File: config.mk
export PLATFORM = ihp-sg13g2
export DESIGN_NAME = instr_dispatch_arbiter
export DESIGN_NICKNAME = d
export VERILOG_FILES = /design/src/rtl/instr_dispatch_arbiter.sv
export SDC_FILE = /design/constraint.sdc
export NUM_CORES = 1
export LEC_CHECK = 0
export BUFFER_PORTS_ARGS = -buffer_cell sg13g2_buf_2
export CAP_MARGIN = 15
export CORE_MARGIN = 20
export CORE_UTILIZATION = 30
export CTS_CLUSTER_SIZE = 8
export DETAILED_ROUTE_END_ITERATION = 10
export PLACE_DENSITY = 0.5
export SLEW_MARGIN = 20
export SYNTH_ARGS = -nofsm -noshare
export SYNTH_HDL_FRONTEND = slang
export SYNTH_SLANG_ARGS = --single-unit
File: constraint.sdc
create_clock -name clk -period 1.8 [get_ports clk]
set_input_delay 0.36 -clock clk [delete_from_list [all_inputs] [get_ports clk]]
set_output_delay 0.36 -clock clk [all_outputs]
set_load 0.02 [all_outputs]
File: src/rtl/instr_dispatch_arbiter.sv
// instr_dispatch_arbiter: steers each instruction to one of two lane FIFOs.
// Route priority is forced route, then register dependency, then alternation.
// Ports: clk, resetn (async, active-low), instr -> instr_out, FIFO_1_en, FIFO_2_en.
// Optional ARB_STATS_EN adds fifo1_count/fifo2_count (saturating, 16 bit).
module instr_dispatch_arbiter #(
  parameter int DATA_W     = 32,
  parameter int REG_W      = 5,
  parameter int HIST_DEPTH = 2
) (
  input  logic              clk,
  input  logic              resetn,
  input  logic [DATA_W-1:0] instr,
  output logic [DATA_W-1:0] instr_out,
  output logic              FIFO_1_en,
  output logic              FIFO_2_en
`ifdef ARB_STATS_EN
  ,
  output logic [15:0]       fifo1_count,
  output logic [15:0]       fifo2_count
`endif
);

  logic [1:0]       route;
  logic [REG_W-1:0] src_a;
  logic [REG_W-1:0] src_b;
  logic [REG_W-1:0] dest;

  assign route = instr[28:27];
  assign src_a = instr[16 +: REG_W];
  assign src_b = instr[11 +: REG_W];
  assign dest  = instr[0 +: REG_W];

  // Entry 0 is the newest destination.
  logic [HIST_DEPTH-1:0][REG_W-1:0] hist1;
  logic [HIST_DEPTH-1:0][REG_W-1:0] hist2;
  logic [HIST_DEPTH-1:0]            vld1;
  logic [HIST_DEPTH-1:0]            vld2;

  // 1 when the previous instruction went to FIFO 2.
  logic last2;

  logic hit1;
  logic hit2;
  logic force1;
  logic force2;
  logic dep1;
  logic dep2;
  logic tgt2;

  // r0 is hard-wired zero, so a zero entry never creates a dependency.
  function automatic logic reg_hit(
    input logic [REG_W-1:0] h,
    input logic [REG_W-1:0] a,
    input logic [REG_W-1:0] b,
    input logic [REG_W-1:0] d
  );
    return (h != '0) && ((h == a) || (h == b) || (h == d));
  endfunction

  always_comb begin
    hit1 = 1'b0;
    hit2 = 1'b0;
    for (int i = 0; i < HIST_DEPTH; i++) begin
      if (vld1[i] && reg_hit(hist1[i], src_a, src_b, dest))
        hit1 = 1'b1;
      if (vld2[i] && reg_hit(hist2[i], src_a, src_b, dest))
        hit2 = 1'b1;
    end
  end

  assign force1 = (route == 2'b10);
  assign force2 = (route == 2'b11);
  assign dep1   = !route[1] && hit1;
  assign dep2   = !route[1] && !hit1 && hit2;

  always_comb begin
    tgt2 = !last2;
    unique case (1'b1)
      force1:  tgt2 = 1'b0;
      force2:  tgt2 = 1'b1;
      dep1:    tgt2 = 1'b0;
      dep2:    tgt2 = 1'b1;
      default: tgt2 = !last2;
    endcase
  end

  always_ff @(posedge clk or negedge resetn) begin
    if (!resetn) begin
      instr_out <= '0;
      FIFO_1_en <= 1'b0;
      FIFO_2_en <= 1'b0;
      hist1     <= '0;
      hist2     <= '0;
      vld1      <= '0;
      vld2      <= '0;
      last2     <= 1'b1;
    end else begin
      instr_out <= instr;
      FIFO_1_en <= !tgt2;
      FIFO_2_en <= tgt2;
      last2     <= tgt2;
      if (tgt2) begin
        hist2[0] <= dest;
        vld2[0]  <= 1'b1;
        for (int i = 1; i < HIST_DEPTH; i++) begin
          hist2[i] <= hist2[i-1];
          vld2[i]  <= vld2[i-1];
        end
      end else begin
        hist1[0] <= dest;
        vld1[0]  <= 1'b1;
        for (int i = 1; i < HIST_DEPTH; i++) begin
          hist1[i] <= hist1[i-1];
          vld1[i]  <= vld1[i-1];
        end
      end
    end
  end

`ifdef ARB_STATS_EN
  always_ff @(posedge clk or negedge resetn) begin
    if (!resetn) begin
      fifo1_count <= '0;
      fifo2_count <= '0;
    end else begin
      if (!tgt2 && fifo1_count != 16'hFFFF)
        fifo1_count <= fifo1_count + 16'd1;
      if (tgt2 && fifo2_count != 16'hFFFF)
        fifo2_count <= fifo2_count + 16'd1;
    end
  end
`endif

endmodule

File: ihp-sg13g2_excerpts/config.mk
# Excerpt of ihp-sg13g2/config.mk
# A value set with ?= is a default, which the design's own settings replace.
export DONT_USE_CELLS += \
sg13g2_lgcp_1 \
sg13g2_sighold \
sg13g2_slgcp_1 \
sg13g2_dfrbp_2
export MIN_ROUTING_LAYER    ?= Metal2
export MAX_ROUTING_LAYER    ?= Metal5
File: ihp-sg13g2_excerpts/tech.lef
# Excerpt of ihp-sg13g2/lef/sg13g2_tech.lef
LAYER Metal2
  TYPE ROUTING ;
  DIRECTION VERTICAL ;
  PITCH 0.48 ;
  WIDTH 0.20 ;
END Metal2
LAYER Metal3
  TYPE ROUTING ;
  DIRECTION HORIZONTAL ;
  PITCH 0.42 ;
  WIDTH 0.20 ;
END Metal3
LAYER Metal4
  TYPE ROUTING ;
  DIRECTION VERTICAL ;
  PITCH 0.48 ;
  WIDTH 0.20 ;
END Metal4
LAYER Metal5
  TYPE ROUTING ;
  DIRECTION HORIZONTAL ;
  PITCH 0.42 ;
  WIDTH 0.20 ;
END Metal5
# Excerpt of ihp-sg13g2/lef/sg13g2_stdcell.lef
SITE CoreSite
  CLASS CORE ;
  SIZE 0.48 BY 3.78 ;
END CoreSite
File: ihp-sg13g2_excerpts/setRC.tcl
# Excerpt of ihp-sg13g2/setRC.tcl
# Resistance in kohm and capacitance in pF, per um of wire. Final timing uses extracted values instead.
set_layer_rc -layer Metal2 -resistance 2.53519E-03 -capacitance 1.69121E-04
set_layer_rc -layer Metal3 -resistance 1.54329E-03 -capacitance 1.82832E-04
set_layer_rc -layer Metal4 -resistance 6.31424E-04 -capacitance 1.66454E-04
set_layer_rc -layer Metal5 -resistance 6.84051E-04 -capacitance 8.57431E-05
set_wire_rc -signal -resistance 2.07259E-03 -capacitance 1.73072E-04
set_wire_rc -clock -resistance 2.48603E-03 -capacitance 1.44812E-04
File: ihp-sg13g2_excerpts/cells.lib
/* Parts of the Liberty data used for synthesis and timing (excerpt, values as in the source).
   Cells: for some kinds of gate, the type with the most instances after synthesis (run 1). It also
   covers part of the worst setup path after synthesis (run 1). Delay tables are given for some arcs
   of that path. Further tables are examples, with their first few index points only. Everything
   else is left out. */
/* ihp-sg13g2/lib/sg13g2_stdcell_typ_1p20V_25C.lib */
library (sg13g2_stdcell_typ_1p20V_25C) {
  delay_model : table_lookup;
  capacitive_load_unit (1,pf);
  leakage_power_unit : "1pW";
  time_unit : "1ns";
  voltage_unit : "1V";
  nom_temperature : 25;
  nom_voltage : 1.2;
  operating_conditions (sg13g2_stdcell_typ_1p20V_25C) {
    process : 1;
    temperature : 25;
    voltage : 1.2;
  }
  lu_table_template (TIMING_DELAY_7x7ds1) {
    variable_1 : input_net_transition;
    variable_2 : total_output_net_capacitance;
  }
  power_lut_template (passive_POWER_7x1ds1) {
    variable_1 : input_transition_time;
  }
  cell (sg13g2_a21oi_1) {
    area : 9.072;
    pin (Y) {
      direction : "output";
      function : "!((A1*A2)+B1)";
      timing () {
        related_pin : "A1";
        timing_sense : negative_unate;
        timing_type : combinational;
        cell_fall (TIMING_DELAY_7x7ds1) {
          index_1 ("0.0186, 0.0966, 0.174, 0.3294, 0.6408, 1.263, 2.5074");
          index_2 ("0.001, 0.0234, 0.039, 0.0648, 0.108, 0.18, 0.3");
          values ( \
            "0.0394872, 0.134277, 0.198303, 0.303911, 0.480465, 0.77393, 1.26324", \
            "0.0686326, 0.176287, 0.240891, 0.346468, 0.522885, 0.816986, 1.30587", \
            "0.0868663, 0.213236, 0.281434, 0.38842, 0.564757, 0.85844, 1.34795", \
            "0.112125, 0.271752, 0.351187, 0.467424, 0.647851, 0.941855, 1.43065", \
            "0.147382, 0.359059, 0.459309, 0.598676, 0.801644, 1.10879, 1.59943", \
            "0.194549, 0.483526, 0.615471, 0.796653, 1.04631, 1.40214, 1.92879", \
            "0.256659, 0.649864, 0.832757, 1.07519, 1.40579, 1.85542, 2.48437" \
          );
        }
      }
    }
    pin (A1) {
      direction : "input";
      capacitance : 0.00301392;
      rise_capacitance : 0.00298592;
      fall_capacitance : 0.00304192;
    }
    pin (A2) {
      direction : "input";
      capacitance : 0.00304949;
      rise_capacitance : 0.00309582;
      fall_capacitance : 0.00300316;
    }
    pin (B1) {
      direction : "input";
      capacitance : 0.00287829;
      rise_capacitance : 0.0029488;
      fall_capacitance : 0.00280779;
    }
  }
  cell (sg13g2_buf_8) {
    area : 23.5872;
    pin (X) {
      direction : "output";
      function : "A";
      timing () {
        related_pin : "A";
        timing_sense : positive_unate;
        timing_type : combinational;
        cell_rise (TIMING_DELAY_7x7ds1) {
          index_1 ("0.0186, 0.0966, 0.174, 0.3294, 0.6408, 1.263, 2.5074");
          index_2 ("0.001, 0.1872, 0.312, 0.5184, 0.864, 1.44, 2.4");
          values ( \
            "0.0558704, 0.128711, 0.172578, 0.244419, 0.365035, 0.565099, 0.898737", \
            "0.0936785, 0.167695, 0.211413, 0.283443, 0.403843, 0.604508, 0.938082", \
            "0.118276, 0.194256, 0.23788, 0.309986, 0.430223, 0.630608, 0.964049", \
            "0.153844, 0.234287, 0.277558, 0.348997, 0.468887, 0.668695, 1.00243", \
            "0.202884, 0.292883, 0.335451, 0.406911, 0.526009, 0.725633, 1.05896", \
            "0.269509, 0.377137, 0.419155, 0.489546, 0.608051, 0.806617, 1.13888", \
            "0.359444, 0.487487, 0.536873, 0.606497, 0.725066, 0.923544, 1.25452" \
          );
        }
      }
    }
    pin (A) {
      direction : "input";
      capacitance : 0.00856578;
      rise_capacitance : 0.00870885;
      fall_capacitance : 0.00842272;
    }
  }
  cell (sg13g2_dfrbpq_1) {
    area : 48.9888;
    cell_leakage_power : 510.516;
    pin (Q) {
      direction : "output";
      function : "IQ";
    }
    pin (CLK) {
      direction : "input";
      capacitance : 0.00276968;
      rise_capacitance : 0.00296935;
      fall_capacitance : 0.00253673;
      internal_power () {
        rise_power (passive_POWER_7x1ds1) {
          index_1 ("0.0186, 0.0966");
          values ( \
            "0.0110468, 0.0106605" \
          );
        }
      }
    }
    pin (D) {
      direction : "input";
      capacitance : 0.00141962;
      rise_capacitance : 0.00140953;
      fall_capacitance : 0.00142972;
    }
    pin (RESET_B) {
      direction : "input";
      capacitance : 0.00508666;
      rise_capacitance : 0.00509659;
      fall_capacitance : 0.00507838;
    }
    ff (IQ,IQN) {
      clear : "RESET_B'";
      clocked_on : "CLK";
      next_state : "D";
    }
  }
  cell (sg13g2_mux2_1) {
    area : 18.144;
    cell_leakage_power : 246.339;
    pin (X) {
      direction : "output";
      function : "(!S*A0)+(S*A1)";
    }
    pin (A0) {
      direction : "input";
      capacitance : 0.00278055;
      rise_capacitance : 0.00282301;
      fall_capacitance : 0.00273808;
    }
    pin (A1) {
      direction : "input";
      capacitance : 0.00288461;
      rise_capacitance : 0.0029269;
      fall_capacitance : 0.00284232;
    }
    pin (S) {
      direction : "input";
      capacitance : 0.00505031;
      rise_capacitance : 0.00509659;
      fall_capacitance : 0.00500403;
    }
  }
  cell (sg13g2_nor3_1) {
    area : 9.072;
    cell_leakage_power : 95.0841;
    pin (Y) {
      direction : "output";
      function : "!(A+B+C)";
    }
    pin (A) {
      direction : "input";
      capacitance : 0.00301098;
      rise_capacitance : 0.00297013;
      fall_capacitance : 0.00305182;
    }
    pin (B) {
      direction : "input";
      capacitance : 0.00302226;
      rise_capacitance : 0.00301265;
      fall_capacitance : 0.00303188;
    }
    pin (C) {
      direction : "input";
      capacitance : 0.00289876;
      rise_capacitance : 0.00297618;
      fall_capacitance : 0.00282134;
    }
  }
  cell (sg13g2_xor2_1) {
    area : 14.5152;
    cell_leakage_power : 184.817;
    pin (X) {
      direction : "output";
      function : "(A^B)";
    }
    pin (A) {
      direction : "input";
      capacitance : 0.00574527;
      rise_capacitance : 0.00581365;
      fall_capacitance : 0.00567688;
    }
    pin (B) {
      direction : "input";
      capacitance : 0.00513561;
      rise_capacitance : 0.00521677;
      fall_capacitance : 0.00505445;
    }
  }
}
# The excerpt's cells in the synthesized netlist (run 1)

Instances and area:

| cell type                     | number | area of all instances (um^2) |
|---|---|---|
| dfrbpq_1                      | 59     | 2890.3 |
| xor2_1                        | 42     | 609.6 |
| mux2_1                        | 13     | 235.9 |
| nor3_1                        | 10     | 90.7 |
| buf_8                         | 5      | 117.9 |
| a21oi_1                       | 4      | 36.3 |
| types not in the excerpt (13) | 61     | 841.8 |
| all cells                     | 194    | 4822.6 |

# Cell delays on the worst setup path before layout (run 1)

No wires, ideal clock.

Path type: input port to flip-flop
Arrival at the input port: 0.3600 ns

Arcs:

| cell type | arc   | transitions | slew at the input (ns) | load capacitance (pF) | cell delay (ns) |
|---|---|---|---|---|---|
| buf_8     | A->X  | rise->rise  | 0.0000                 | 0.0284                | 0.0575 |
| xor2_1    | A->X  | rise->rise  | 0.0268                 | 0.0030                | 0.0877 |
| nor2_1    | A->Y  | rise->fall  | 0.0537                 | 0.0030                | 0.0425 |
| a22oi_1   | A2->Y | fall->rise  | 0.0274                 | 0.0030                | 0.0764 |
| a21oi_1   | A1->Y | rise->fall  | 0.0672                 | 0.0025                | 0.0644 |
| or4_1     | B->X  | fall->fall  | 0.0439                 | 0.0033                | 0.1988 |
| o21ai_1   | A1->Y | fall->rise  | 0.0430                 | 0.0087                | 0.1301 |
| buf_8     | A->X  | rise->rise  | 0.1233                 | 0.0703                | 0.1300 |
| buf_16    | A->X  | rise->rise  | 0.0516                 | 0.0510                | 0.0818 |
| mux2_2    | S->X  | rise->fall  | 0.0280                 | 0.0014                | 0.1647 |

Arrival: 1.3940 ns
Data required time: 1.6768 ns
Slack: 0.2828 ns

==> summary.txt, run 1 <==
Floorplan
  • Row cnt: 32
  • Initial core utilization: 31.58%
  • Die Span X: approximately 170 µm
  • Ports: approximately 70
  • Chip height: between 150 and 200 µm
  • Core Region: between 15,000 and 20,000 µm²
  • Tap cells: 0
  • Die footprint: between 20,000 and 30,000 µm²

Clock tree
  • # resized after CTS: 0
  • Post-CTS Hold Fix Bufs: 0
  • Clk root buf: buf_4
  • Sink Count: a little under 60
  • CTS tree: done
  • Worst skew pair latency: ~0.33 ns
  • H-tree level count: 4
  • CTS Buf Count: 17
  • Worst-path clk slew: around 0.030 ns
  • Post CTS Setup Buffer Count: 0
  • Clock Tree Buf Depth: 2

Synthesis
  • Synth Area per Inst: roughly 25 µm²
  • Yosys cell types: 19
  • Seq/Total Area, Yosys: roughly three fifths
  • Largest family of logic cells by synthesized area: XOR/XNOR gates
  • Largest area contributor in the synthesized netlist: dfrbpq_1
  • Yosys reg bits: just under 60
  • Syn Inst Count: 194
  • Syn Nets: between 200 and 250
  • Synth top area cells: dfrbpq_1 (60%), xor2_1 (13%), xnor2_1 (5.4%)
  • Yosys warning total: 1
  • Compound-cell area share of the yosys netlist: ~2.1%
  • Mux cell area share after synthesis: approximately 8.6%
  • Post-synth top area share: between 50% and 60%
  • Mapped cell area: a little under 5000 µm²
  • Simple-gate area share of the yosys netlist: 6.697%
  • XOR/XNOR Fraction of Synth Area: about 18%

Detailed routing
  • DR WL/cell: around 33 µm
  • Vias after detailed routing: 1,713
  • Total Wirelength: 9765 µm
  • Initial DRT Pass Iterations: 4
  • Initial DRC Count: 64
  • DRC viols: 0
  • Routed vias/inst: between 5 and 6
  • Post-route ant nets: 0

Critical path
  • Worst path top cell family by delay: simple AND/OR/NAND/NOR gates
  • Reg2Reg Depth: 8
  • Worst r2r dst: hist1[0]
  • Slowest stage delay, CP: about 0.25 ns
  • Crit path buffers/inverters: 2
  • CP endpoint kind: flop
  • Worst-path fanout max: 8
  • Critical path startpoint category: flop
  • Worst EP arrival: approximately 1.8 ns
  • Worst Path Required: about 2 ns
  • Register-to-register setup slack: roughly 0.24 ns
  • FF-to-FF Start: hist1[0]
  • WS Path Type: flop to flop
  • Worst-path cell chain: or4_1, o21ai_1, a21oi_1, or4_1, o21ai_1, buf_8, buf_1, mux2_2
  • Slowest-stage cell, CP: dfrbpq_1

Finish
  • Area grow syn2layout: 21.26%
  • Diodes inserted: 0
  • Share of cells above drive strength 1: around a third
  • Final Net Count: 328

Global routing
  • First-pass GRT wire length: around 15,000 µm
  • Grt total ovfl: 0
  • Pin count of the biggest net entering global routing: 17
  • Gr usage total: under 10%
  • Antenna violations before repair: 0
  • Number of global-route vias before repair: around 2,000

Pwr
  • VDD IR max: 8.201 mV
  • Pleak: 628.8 nW
  • Power Total: ~4.5 mW
  • PwrDens: ~780 nW/µm²

STA
  • Slew headroom: between 90% and 100%
  • Max-slew violation count: 0
  • Final setup vio count: 0
  • RSZ-0062 raised after global routing: no
  • Tmin final: ~1.6 ns
  • Hold Vio Cnt, Final: 0
  • Worst slew pin tran: 0.2305 ns
  • Post-route clock period utilization: between 80 and 90%
  • Max-fanout violation count: 1
  • Fmax: 640.6 MHz
  • Clock skew: 0.004563 ns
  • Hold WS: around 0.12 ns
  • Setup TNS: 0 ns

Worst hold path
  • WHS Path Cells: 1
  • Hold Path Class: input port to flop
  • Min-Delay Startpoint: instr[30]
  • Hold Path Sink: instr_out[30]

Placed design
  • Final GP Congestion: approximately 0.57
  • Port Buffer Count: between 60 and 70
  • Hpwl dp: between 7000 and 8000 µm

Outcome
  • Failing checks: max-fanout violations
  • Status: finished, violations left

Job
  • Max-cap violations: 0
## layout make-up
cell class / instances / area, µm²
clock buffer: 17 / 391.9
clock inverter: 5 / 27.22
fill: 944 / 9422
inverter: 2 / 10.89
multi-input combinational: 126 / 1713
sequential: 59 / 2890
timing repair buffer: 88 / 814.7
## per-layer routing
metal | wire length [µm] | up-vias | GRT usage [%]
Metal5 | 0 | - | 0
Metal4 | 61 | 0 | 0
Metal3 | 5126 | 13 | 9.295
Metal2 | 4577 | 787 | 10.63
Metal1 | - | 913 | -
## flip-flops by register name (all words and copies together), names as in the netlist
| name | flops |
|---|---|
| FIFO_2_en | 1 |
| FIFO_1_en | 1 |
| hist1 | 10 |
| hist2 | 10 |
| instr_out | 32 |
| last2 | 1 |
| vld1 | 2 |
| vld2 | 2 |
## power by group
part	total (mW)	switching, mW	internal, mW
registers	2.44	0.312	2.13
clock network	1.05	0.374	0.676
logic	1.04	0.389	0.653
total	4.54	1.07	3.46
## stage by stage
step | std cells | setup WS (ns) | instance area, µm² | utilization (%)
floorplan | 194 | 0.2828 | 4823 | -
global placement | 275 | 0.003063 | 5429 | 35.55
detailed placement | 275 | 0.01397 | 5429 | 35.55
CTS | 297 | 0.2177 | 5848 | 38.30
global route | 297 | 0.1179 | 5848 | 38.30
finish | 297 | 0.2388 | 5848 | 38.30
## cells in the mapped netlist
library cell	instances
xor2_1	42
dfrbpq_1	59
mux2_1	13
nand2_1	1
buf_16	2
nor4_1	3
or4_1	5
or2_1	1
mux2_2	9
a21oi_1	4
xnor2_1	18
buf_8	5
o21ai_1	5
nand3_1	8
nor3_1	10
nand2b_1	1
a22oi_1	2
nor2_1	4
inv_1	2
## worst max-delay path by stage
stage | from | end | slack [ns] | cells after the start
global placement | instr[2] | hist2[6] | 0.003 | 11
finish | hist1[0] | hist1[0] | 0.24 | 8
detailed placement | instr[2] | hist2[5] | 0.01 | 11
floorplan | instr[4] | hist1[4] | 0.28 | 10
CTS | hist2[7] | hist2[6] | 0.22 | 9
global route | hist1[9] | hist1[0] | 0.12 | 9
## logic make-up (layout without fill, tap and decap cells)
logic type / after synthesis / in the layout
muxes: 22 / 22
DFF: 59 / 59
and+or+nand+nor: 33 / 33
xor gates and xnor gates: 60 / 60
AOI/OAI and AO/OA: 11 / 11
buffers and inverters: 9 / 112
## placed cells by master (no fill, tap or decap), drive strengths merged
cell    count
o21ai       5
dfrbpq     59
nor2        4
nand3       8
inv         7
xor2       42
mux2       22
buf       105
or2         1
a22oi       2
nand2b      1
a21oi       4
xnor2      18
or4         5
nand2       1
nor4        3
nor3       10
No activity file was read; power rests on OpenSTA's default activity.
==> run 2: changes to the inputs <==
CAP_MARGIN = unset   (was 15)
CORE_UTILIZATION = 54   (was 30)
GPL_ROUTABILITY_DRIVEN = 0   (was unset)
PLACE_DENSITY = 0.82   (was 0.5)
==> run 2 against run 1 <==
Effect of this change:
- the run still ends with max-fanout violations unresolved
- sequential share of layout area increased by 0.37 points
- via count increased by 0.41%
- fmax down 3.4%
- non-clock buffer count decreased by 2
- final area fell by 0.74%
- global-route usage rose by 2.2 points
- routed wire length shrank 6.8%
- setup slack got worse by 0.054 ns
- sequential cell count unchanged
- power is 0.69% lower
==> summary.txt, run 2 (synthesis gave the netlist of run 1 again) <==
Outcome
  • Status: finished, violations left
  • Failing checks: max-fanout violations

STA
  • Hold Vio Cnt, Final: 0 (unchanged)
  • Tmin final: 1.615 ns (+0.05433 ns)
  • Worst setup margin: 0.1845 ns (-0.05433 ns)
  • Setup TNS: 0 ns (unchanged)
  • Slew headroom: 90.72% (about the same)
  • Max-slew violation count: 0 (unchanged)
  • Fmax: 619.0 MHz (-3.4%)
  • Post-route clock period utilization: 89.75% (+3.0 points)
  • Max-fanout violation count: 1 (unchanged)
  • Worst slew pin tran: 0.2326 ns (+0.002075 ns)
  • Clock skew: 0.002435 ns (-0.002129 ns)
  • Final setup vio count: 0 (unchanged)
  • RSZ-0062 raised after global routing: no

Clock tree
  • CTS tree: done
  • # resized after CTS: 0 (unchanged)
  • Worst-path clk slew: 0.03 ns (about the same)
  • Clock Tree Buf Depth: 2 (unchanged)
  • Clk root buf: buf_4
  • Sink Count: 59 (unchanged)
  • Post CTS Setup Buffer Count: 0 (unchanged)
  • Worst skew pair latency: 0.33 ns (about the same)
  • CTS Buf Count: 17 (unchanged)
  • Post-CTS Hold Fix Bufs: 0 (unchanged)
  • H-tree level count: 4 (unchanged)

Critical path
  • Worst path top cell family by delay: compound AO/OA/AOI/OAI gates
  • Slowest-stage cell, CP: dfrbpq_1
  • WS Path Type: flop to flop
  • Worst-path fanout max: 8 (unchanged)
  • Worst-path cell chain: xor2_1, nor3_1, a22oi_1, a21oi_1, or4_1, o21ai_1, buf_2, buf_4, mux2_2
  • Critical path startpoint category: flop
  • Reg2Reg Depth: 9 (+1)
  • CP endpoint kind: flop
  • FF-to-FF Start: hist1[6]
  • Worst EP arrival: 1.82 ns (+0.05 ns)
  • Crit path buffers/inverters: 2 (unchanged)
  • Slowest stage delay, CP: 0.27 ns (+0.02 ns)
  • Worst r2r dst: hist1[1]
  • Register-to-register setup slack: 0.18 ns (-0.05 ns)
  • Worst Path Required: 2.01 ns (about the same)

Detailed routing
  • Wire length on Metal4: 159 µm (+160%)
  • Initial DRC Count: 82 (+28%)
  • Initial DRT Pass Iterations: 4 (unchanged)
  • DRC viols: 0 (unchanged)
  • Routed vias/inst: 5.831 (+1.1%)
  • Top sig layer: Metal4
  • Post-route ant nets: 0 (unchanged)
  • Vias after detailed routing: 1,720 (+0.41%)
  • Metal3 WL post-DR: 4165 µm (-19%)
  • Wl on Metal2: 4774 µm (+4.3%)
  • Total Wirelength: 9099 µm (-6.8%)
  • DR WL/cell: 30.84 µm (-6.2%)

Pwr
  • Int Pwr: 3.425 mW (-1.0%)
  • VDD IR max: 6.946 mV (-15%)
  • Combinational fraction of design power: 22.5% (-0.5 points)
  • Switching Share: 23.97% (+0.27 points)
  • PwrDens: 776.1 nW/µm² (about the same)
  • Pleak: 212.9 nW (-66%)
  • Sw power: 1.080 mW (+0.46%)
  • Clock network power share: 23.4% (+0.2 points)
  • Sequential share of power: 54.2% (+0.3 points)

Finish
  • Most common cell after layout, fill and taps aside: buf_2
  • Number of flip-flops in the largest register: 32 (unchanged)
  • Diodes inserted: 0 (unchanged)
  • Most flops, register: instr_out
  • Top Registers: instr_out (32), hist1 (10), hist2 (10)
  • Area grow syn2layout: 20.35%
  • Most frequent cells in the layout: buf_2 (68), dfrbpq_1 (59), xor2_1 (42)
  • Final Net Count: 326 (-0.61%)
  • Number of fill cells: 395 (-58%)
  • Layout Cells excl Fill: 295 (-0.67%)
  • Share of cells above drive strength 1: 32.54% (-0.79 points)

Placed design
  • DP Worst Slack: 0.02274 ns (+0.008778 ns)
  • Port Buffer Count: 67 (unchanged)
  • Hpwl dp: 6969 µm (-6.9%)
  • Placed insts: 273 (-0.73%)

Floorplan
  • Die footprint: 18,090 µm² (-35%)
  • Tap cells: 0 (unchanged)
  • Chip height: 134.5 µm (-19%)
  • Die Span X: 134.5 µm (-19%)
  • Initial core utilization: 56.51% (+25 points)
  • Ports: 68 (unchanged)
  • Row cnt: 24 (-25%)
  • Core Region: 8535 µm² (-44%)

Global routing
  • Gr usage total: 7.120% (+2.2 points)
  • First-pass GRT wire length: 13,540 µm (-7.3%)
  • Pin count of the biggest net entering global routing: 17 (unchanged)
  • Antenna violations before repair: 0 (unchanged)
  • Grt total ovfl: 0 (unchanged)
  • Number of global-route vias before repair: 1,831 (-6.5%)

Job
  • Max-cap violations: 0 (unchanged)

Worst hold path
  • Hold Path Class: input port to flop
  • Min-Delay Startpoint: instr[24]
  • Hold Path Sink: instr_out[24]
  • WHS Path Cells: 1 (unchanged)
run 2: power groups by stage:
stage                     registers (mW)  clock network (mW)  logic [mW]
after detailed placement            2.45                   0        1.01
after floorplan                     2.38                   0       0.838
after global routing                2.47                1.13        1.08
after global placement              2.44                   0       0.982
after CTS                           2.44                1.07        1.01
final                               2.44                1.05        1.01
run 2: stage by stage:
step           util [%]  cell area [µm²]  total power [mW]  hold WS, ns
3_3_place_gp      63.10             5385             3.426       0.2998
3_5_place_dp      63.10             5385             3.455       0.3109
4_1_cts           68.01             5804             4.518       0.1073
5_1_grt           68.01             5804             4.688      0.09102
6_report          68.01             5804             4.505       0.1187
2_1_floorplan         -             4823             3.214       0.2738
run 2: layer usage:
metal / global-route usage (%) / up-vias
Metal5: 0 / -
Metal4: 0 / 0
Metal3: 11.51 / 29
Metal2: 17.74 / 785
Metal1: - / 906
run 2: area by class of cell:
type | instances | area, µm² | share of cell area [%]
timing repair buffer | 86 | 771.1 | 13.29
inverter | 2 | 10.89 | 0.1876
sequential | 59 | 2890 | 49.80
clock buffer | 17 | 391.9 | 6.752
multi-input combinational | 126 | 1713 | 29.51
clock inverter | 5 | 27.22 | 0.4689
run 2: worst max path at each step:
stage                         from        to  slack (ns)  cells past startpoint
after global placement    instr[1]  hist1[2]        0.07                     10
after floorplan           instr[4]  hist1[4]        0.28                     10
after global routing      hist1[6]  hist1[2]        0.15                      9
final                     hist1[6]  hist1[1]        0.18                      9
after CTS                 hist1[6]  hist1[1]        0.21                      9
after detailed placement  instr[1]  hist1[2]        0.02                     10
==> run 3: changes to the inputs <==
ABC_AREA = 1   (was unset)
PLACE_DENSITY = 0.81   (was 0.82)
==> run 3 against run 2 <==
Effect of this change:
- the flow still finishes with violations (max-fanout violations)
- clock skew is essentially flat
- largest power group unchanged
- critical endpoint is now hist1[2]
- via count increased by 27%
- final area up 6.9%
- largest cell class unchanged
- sequential share of layout area fell by 3.2 points
- highest routed layer is now Metal5
==> summary.txt, run 3 <==
Synthesis
  • Most frequent cells after synthesis: dfrbpq_1 (59), nand2_1 (47), nand3_1 (32), nand2_2 (29), xor2_1 (29)
  • Syn Nets: 318 (+39%)
  • Main flop type after synthesis: dfrbpq_1
  • Synth Area per Inst: 18.23 µm² (-27%)
  • Largest area contributor in the synthesized netlist: dfrbpq_1
  • Yosys cell types: 18 (-1)
  • Count leader, synth: dfrbpq_1
  • Yosys warning total: 1 (unchanged)
  • Synth top area cells: dfrbpq_1 (56%), xor2_1 (8.1%), xnor2_1 (7.0%)
  • Yosys reg bits: 59 (unchanged)
  • Mapped cell area: 5176 µm² (+7.3%)
  • Post-synth top area share: 55.84% (-4.1 points)
  • Syn Inst Count: 284 (+46%)
  • Seq/Total Area, Yosys: 55.84% (-4.1 points)

Global routing
  • Number of global-route vias before repair: 2,191 (+20%)
  • Pin count of the biggest net entering global routing: 17 (unchanged)
  • First-pass GRT wire length: 15,810 µm (+17%)
  • Antenna violations before repair: 0 (unchanged)
  • Gr usage total: 7.558% (+0.44 points)
  • Grt total ovfl: 0 (unchanged)

Pwr
  • Int Pwr: 3.317 mW (-3.2%)
  • Sequential share of power: 54.0% (-0.2 points)
  • Switching Share: 27.41% (+3.4 points)
  • Pleak: 230.5 nW (+8.3%)
  • VDD IR max: 6.348 mV (-8.6%)
  • Clock network power share: 23.0% (-0.4 points)
  • Combinational fraction of design power: 23.1% (+0.6 points)
  • PwrDens: 736.6 nW/µm² (-5.1%)
  • Sw power: 1.253 mW (+16%)

Finish
  • Number of flip-flops in the largest register: 32 (unchanged)
  • Register area: 2890 µm² (unchanged)
  • Most common cell after layout, fill and taps aside: buf_2
  • Area grow syn2layout: 19.84%
  • Most flops, register: instr_out
  • Final Net Count: 415 (+27%)
  • Most frequent cells in the layout: buf_2 (69), dfrbpq_1 (59), nand2_1 (47)
  • Share of cells above drive strength 1: 30.21% (-2.3 points)
  • Core Util, Final: 67.37% (-0.64 points)
  • Number of fill cells: 438 (+11%)
  • Top Registers: instr_out (32), hist1 (10), hist2 (10)
  • Multi-input logic area: 2072 µm² (+21%)
  • Diodes inserted: 0 (unchanged)

Clock tree
  • Clk root buf: buf_4
  • # resized after CTS: 0 (unchanged)
  • Sink Count: 59 (unchanged)
  • Post CTS Setup Buffer Count: 0 (unchanged)
  • CTS Buf Count: 17 (unchanged)
  • Post-CTS Hold Fix Bufs: 0 (unchanged)
  • Clock Tree Buf Depth: 2 (unchanged)
  • Worst skew pair latency: 0.33 ns (about the same)
  • CTS tree: done
  • H-tree level count: 4 (unchanged)
  • Worst-path clk slew: 0.03 ns (about the same)

Detailed routing
  • Wl on Metal2: 5798 µm (+21%)
  • Vias after detailed routing: 2,188 (+27%)
  • Initial DRT Pass Iterations: 4 (unchanged)
  • Wire length on Metal4: 253 µm (+59%)
  • Metal3 WL post-DR: 4046 µm (-2.9%)
  • DR WL/cell: 26.33 µm (-15%)
  • Routed vias/inst: 5.698 (-2.3%)
  • DRC viols: 0 (unchanged)
  • Post-route ant nets: 0 (unchanged)
  • Total Wirelength: 10,110 µm (+11%)
  • Initial DRC Count: 132 (+61%)

STA
  • Slew headroom: 89.20% (-1.5 points)
  • Clock skew: 0.002855 ns (+0.0004201 ns)
  • RSZ-0062 raised after global routing: no
  • Tmin final: 1.434 ns (-0.1811 ns)
  • Post-route clock period utilization: 79.69% (-10 points)
  • Max-fanout violation count: 1 (unchanged)
  • Worst setup margin: 0.3656 ns (+0.1811 ns)
  • Fmax: 697.2 MHz (+13%)
  • Hold Vio Cnt, Final: 0 (unchanged)
  • Worst slew pin tran: 0.2708 ns (+0.03816 ns)
  • Max-slew violation count: 0 (unchanged)
  • Final setup vio count: 0 (unchanged)
  • Setup TNS: 0 ns (unchanged)

Outcome
  • Failing checks: max-fanout violations
  • Status: finished, violations left

Placed design
  • Hpwl dp: 7652 µm (+9.8%)
  • DP Worst Slack: 0.1863 ns (+0.1635 ns)
  • Port Buffer Count: 67 (unchanged)

Floorplan
  • Ports: 68 (unchanged)
  • Die Span X: 137.9 µm (+2.5%)
  • Die footprint: 19,020 µm² (+5.1%)
  • Tap cells: 0 (unchanged)
  • Chip height: 137.9 µm (+2.5%)
  • Core Region: 9208 µm² (+7.9%)
  • Row cnt: 25 (+4.2%)
  • Initial core utilization: 56.22% (-0.29 points)

Critical path
  • Start point of the critical path: hist2[8]
  • Worst EP arrival: 1.64 ns (-0.18 ns)
  • WS Path Type: flop to flop
  • CP endpoint kind: flop
  • FF-to-FF Start: hist2[8]
  • Slowest-stage cell, CP: dfrbpq_1
  • Worst-path cell chain: xor2_1, nor2b_1, nand3_1, nand3_1, nand2_1, nand3_1, nand2_2, nand2_2, buf_1, nand2_1, nand2_1
  • Critical path startpoint category: flop
  • Slowest stage delay, CP: 0.30 ns (+0.03 ns)
  • Worst Path Required: 2.01 ns (about the same)
  • Worst-path fanout max: 8 (unchanged)

Worst hold path
  • Min-Delay Startpoint: instr[24]
  • Hold Path Class: input port to flop

Job
  • Max-cap violations: 0 (unchanged)
-- run 3: worst paths after layout --
| path | end | slack (ns) | depth (start not counted) |
|---|---|---|---|
| hold / removal | instr_out[24] | 0.12 | 1 |
| min in group asynchronous | instr_out[23] | 0.26 | 1 |
| max in group asynchronous | instr_out[15] | 1.04 | 3 |
| setup / recovery | hist1[2] | 0.37 | 11 |
| hold reg to reg | vld2[1] | 0.29 | 2 |
| setup reg to reg | hist1[2] | 0.37 | 11 |
-- run 3: final cells by class --
| type | instances | share of cell area [%] |
|---|---|---|
| Clock inverter | 5 | 0.4387 |
| Clock buffer | 17 | 6.318 |
| Sequential cell | 59 | 46.59 |
| Multi-Input combinational cell | 204 | 33.40 |
| Inverter | 12 | 1.053 |
| Timing Repair Buffer | 87 | 12.20 |
-- run 3: cells by family after synthesis --
| group | count (synthesis) | share of synthesized area (%) |
|---|---|---|
| xor+xnor | 54 | 15.14 |
| simple gates | 145 | 24.01 |
| flops | 59 | 55.84 |
| buf+inv | 21 | 4.136 |
| compound gates | 5 | 0.8763 |
-- run 3: metrics by stage --
stage | hold slack [ns] | cells | power, mW | area [µm²]
after global routing | 0.09133 | 384 | 4.791 | 6203
final | 0.1196 | 384 | 4.570 | 6203
after CTS | 0.1086 | 384 | 4.573 | 6203
after floorplan | 0.2689 | 284 | 3.192 | 5176
after detailed placement | 0.2821 | 362 | 3.512 | 5784
after global placement | 0.2757 | 362 | 3.488 | 5784
-- run 3: per-layer routing --
layer | global-route usage, % | share of wire, %
Metal5 | 0 | 0.13
Metal4 | 0.07324 | 2.5
Metal3 | 10.64 | 40
Metal2 | 20.83 | 57
-- run 3: power by group through the flow --
stage / combinational, mW / sequential [mW] / clock, mW
after floorplan: 0.804 / 2.39 / 0
after global routing: 1.17 / 2.50 / 1.12
after detailed placement: 1.04 / 2.47 / 0
final: 1.05 / 2.47 / 1.05
after global placement: 1.02 / 2.47 / 0
after CTS: 1.05 / 2.46 / 1.06
-- run 3: worst max-delay path: cells and delay by family (launching register included) --
| kind | cells | cell delay (ns) |
|---|---|---|
| and+or+nand+nor | 9 | 0.69 |
| buffers and inverters | 1 | 0.20 |
| DFF | 1 | 0.30 |
| xor gates and xnor gates | 1 | 0.12 |
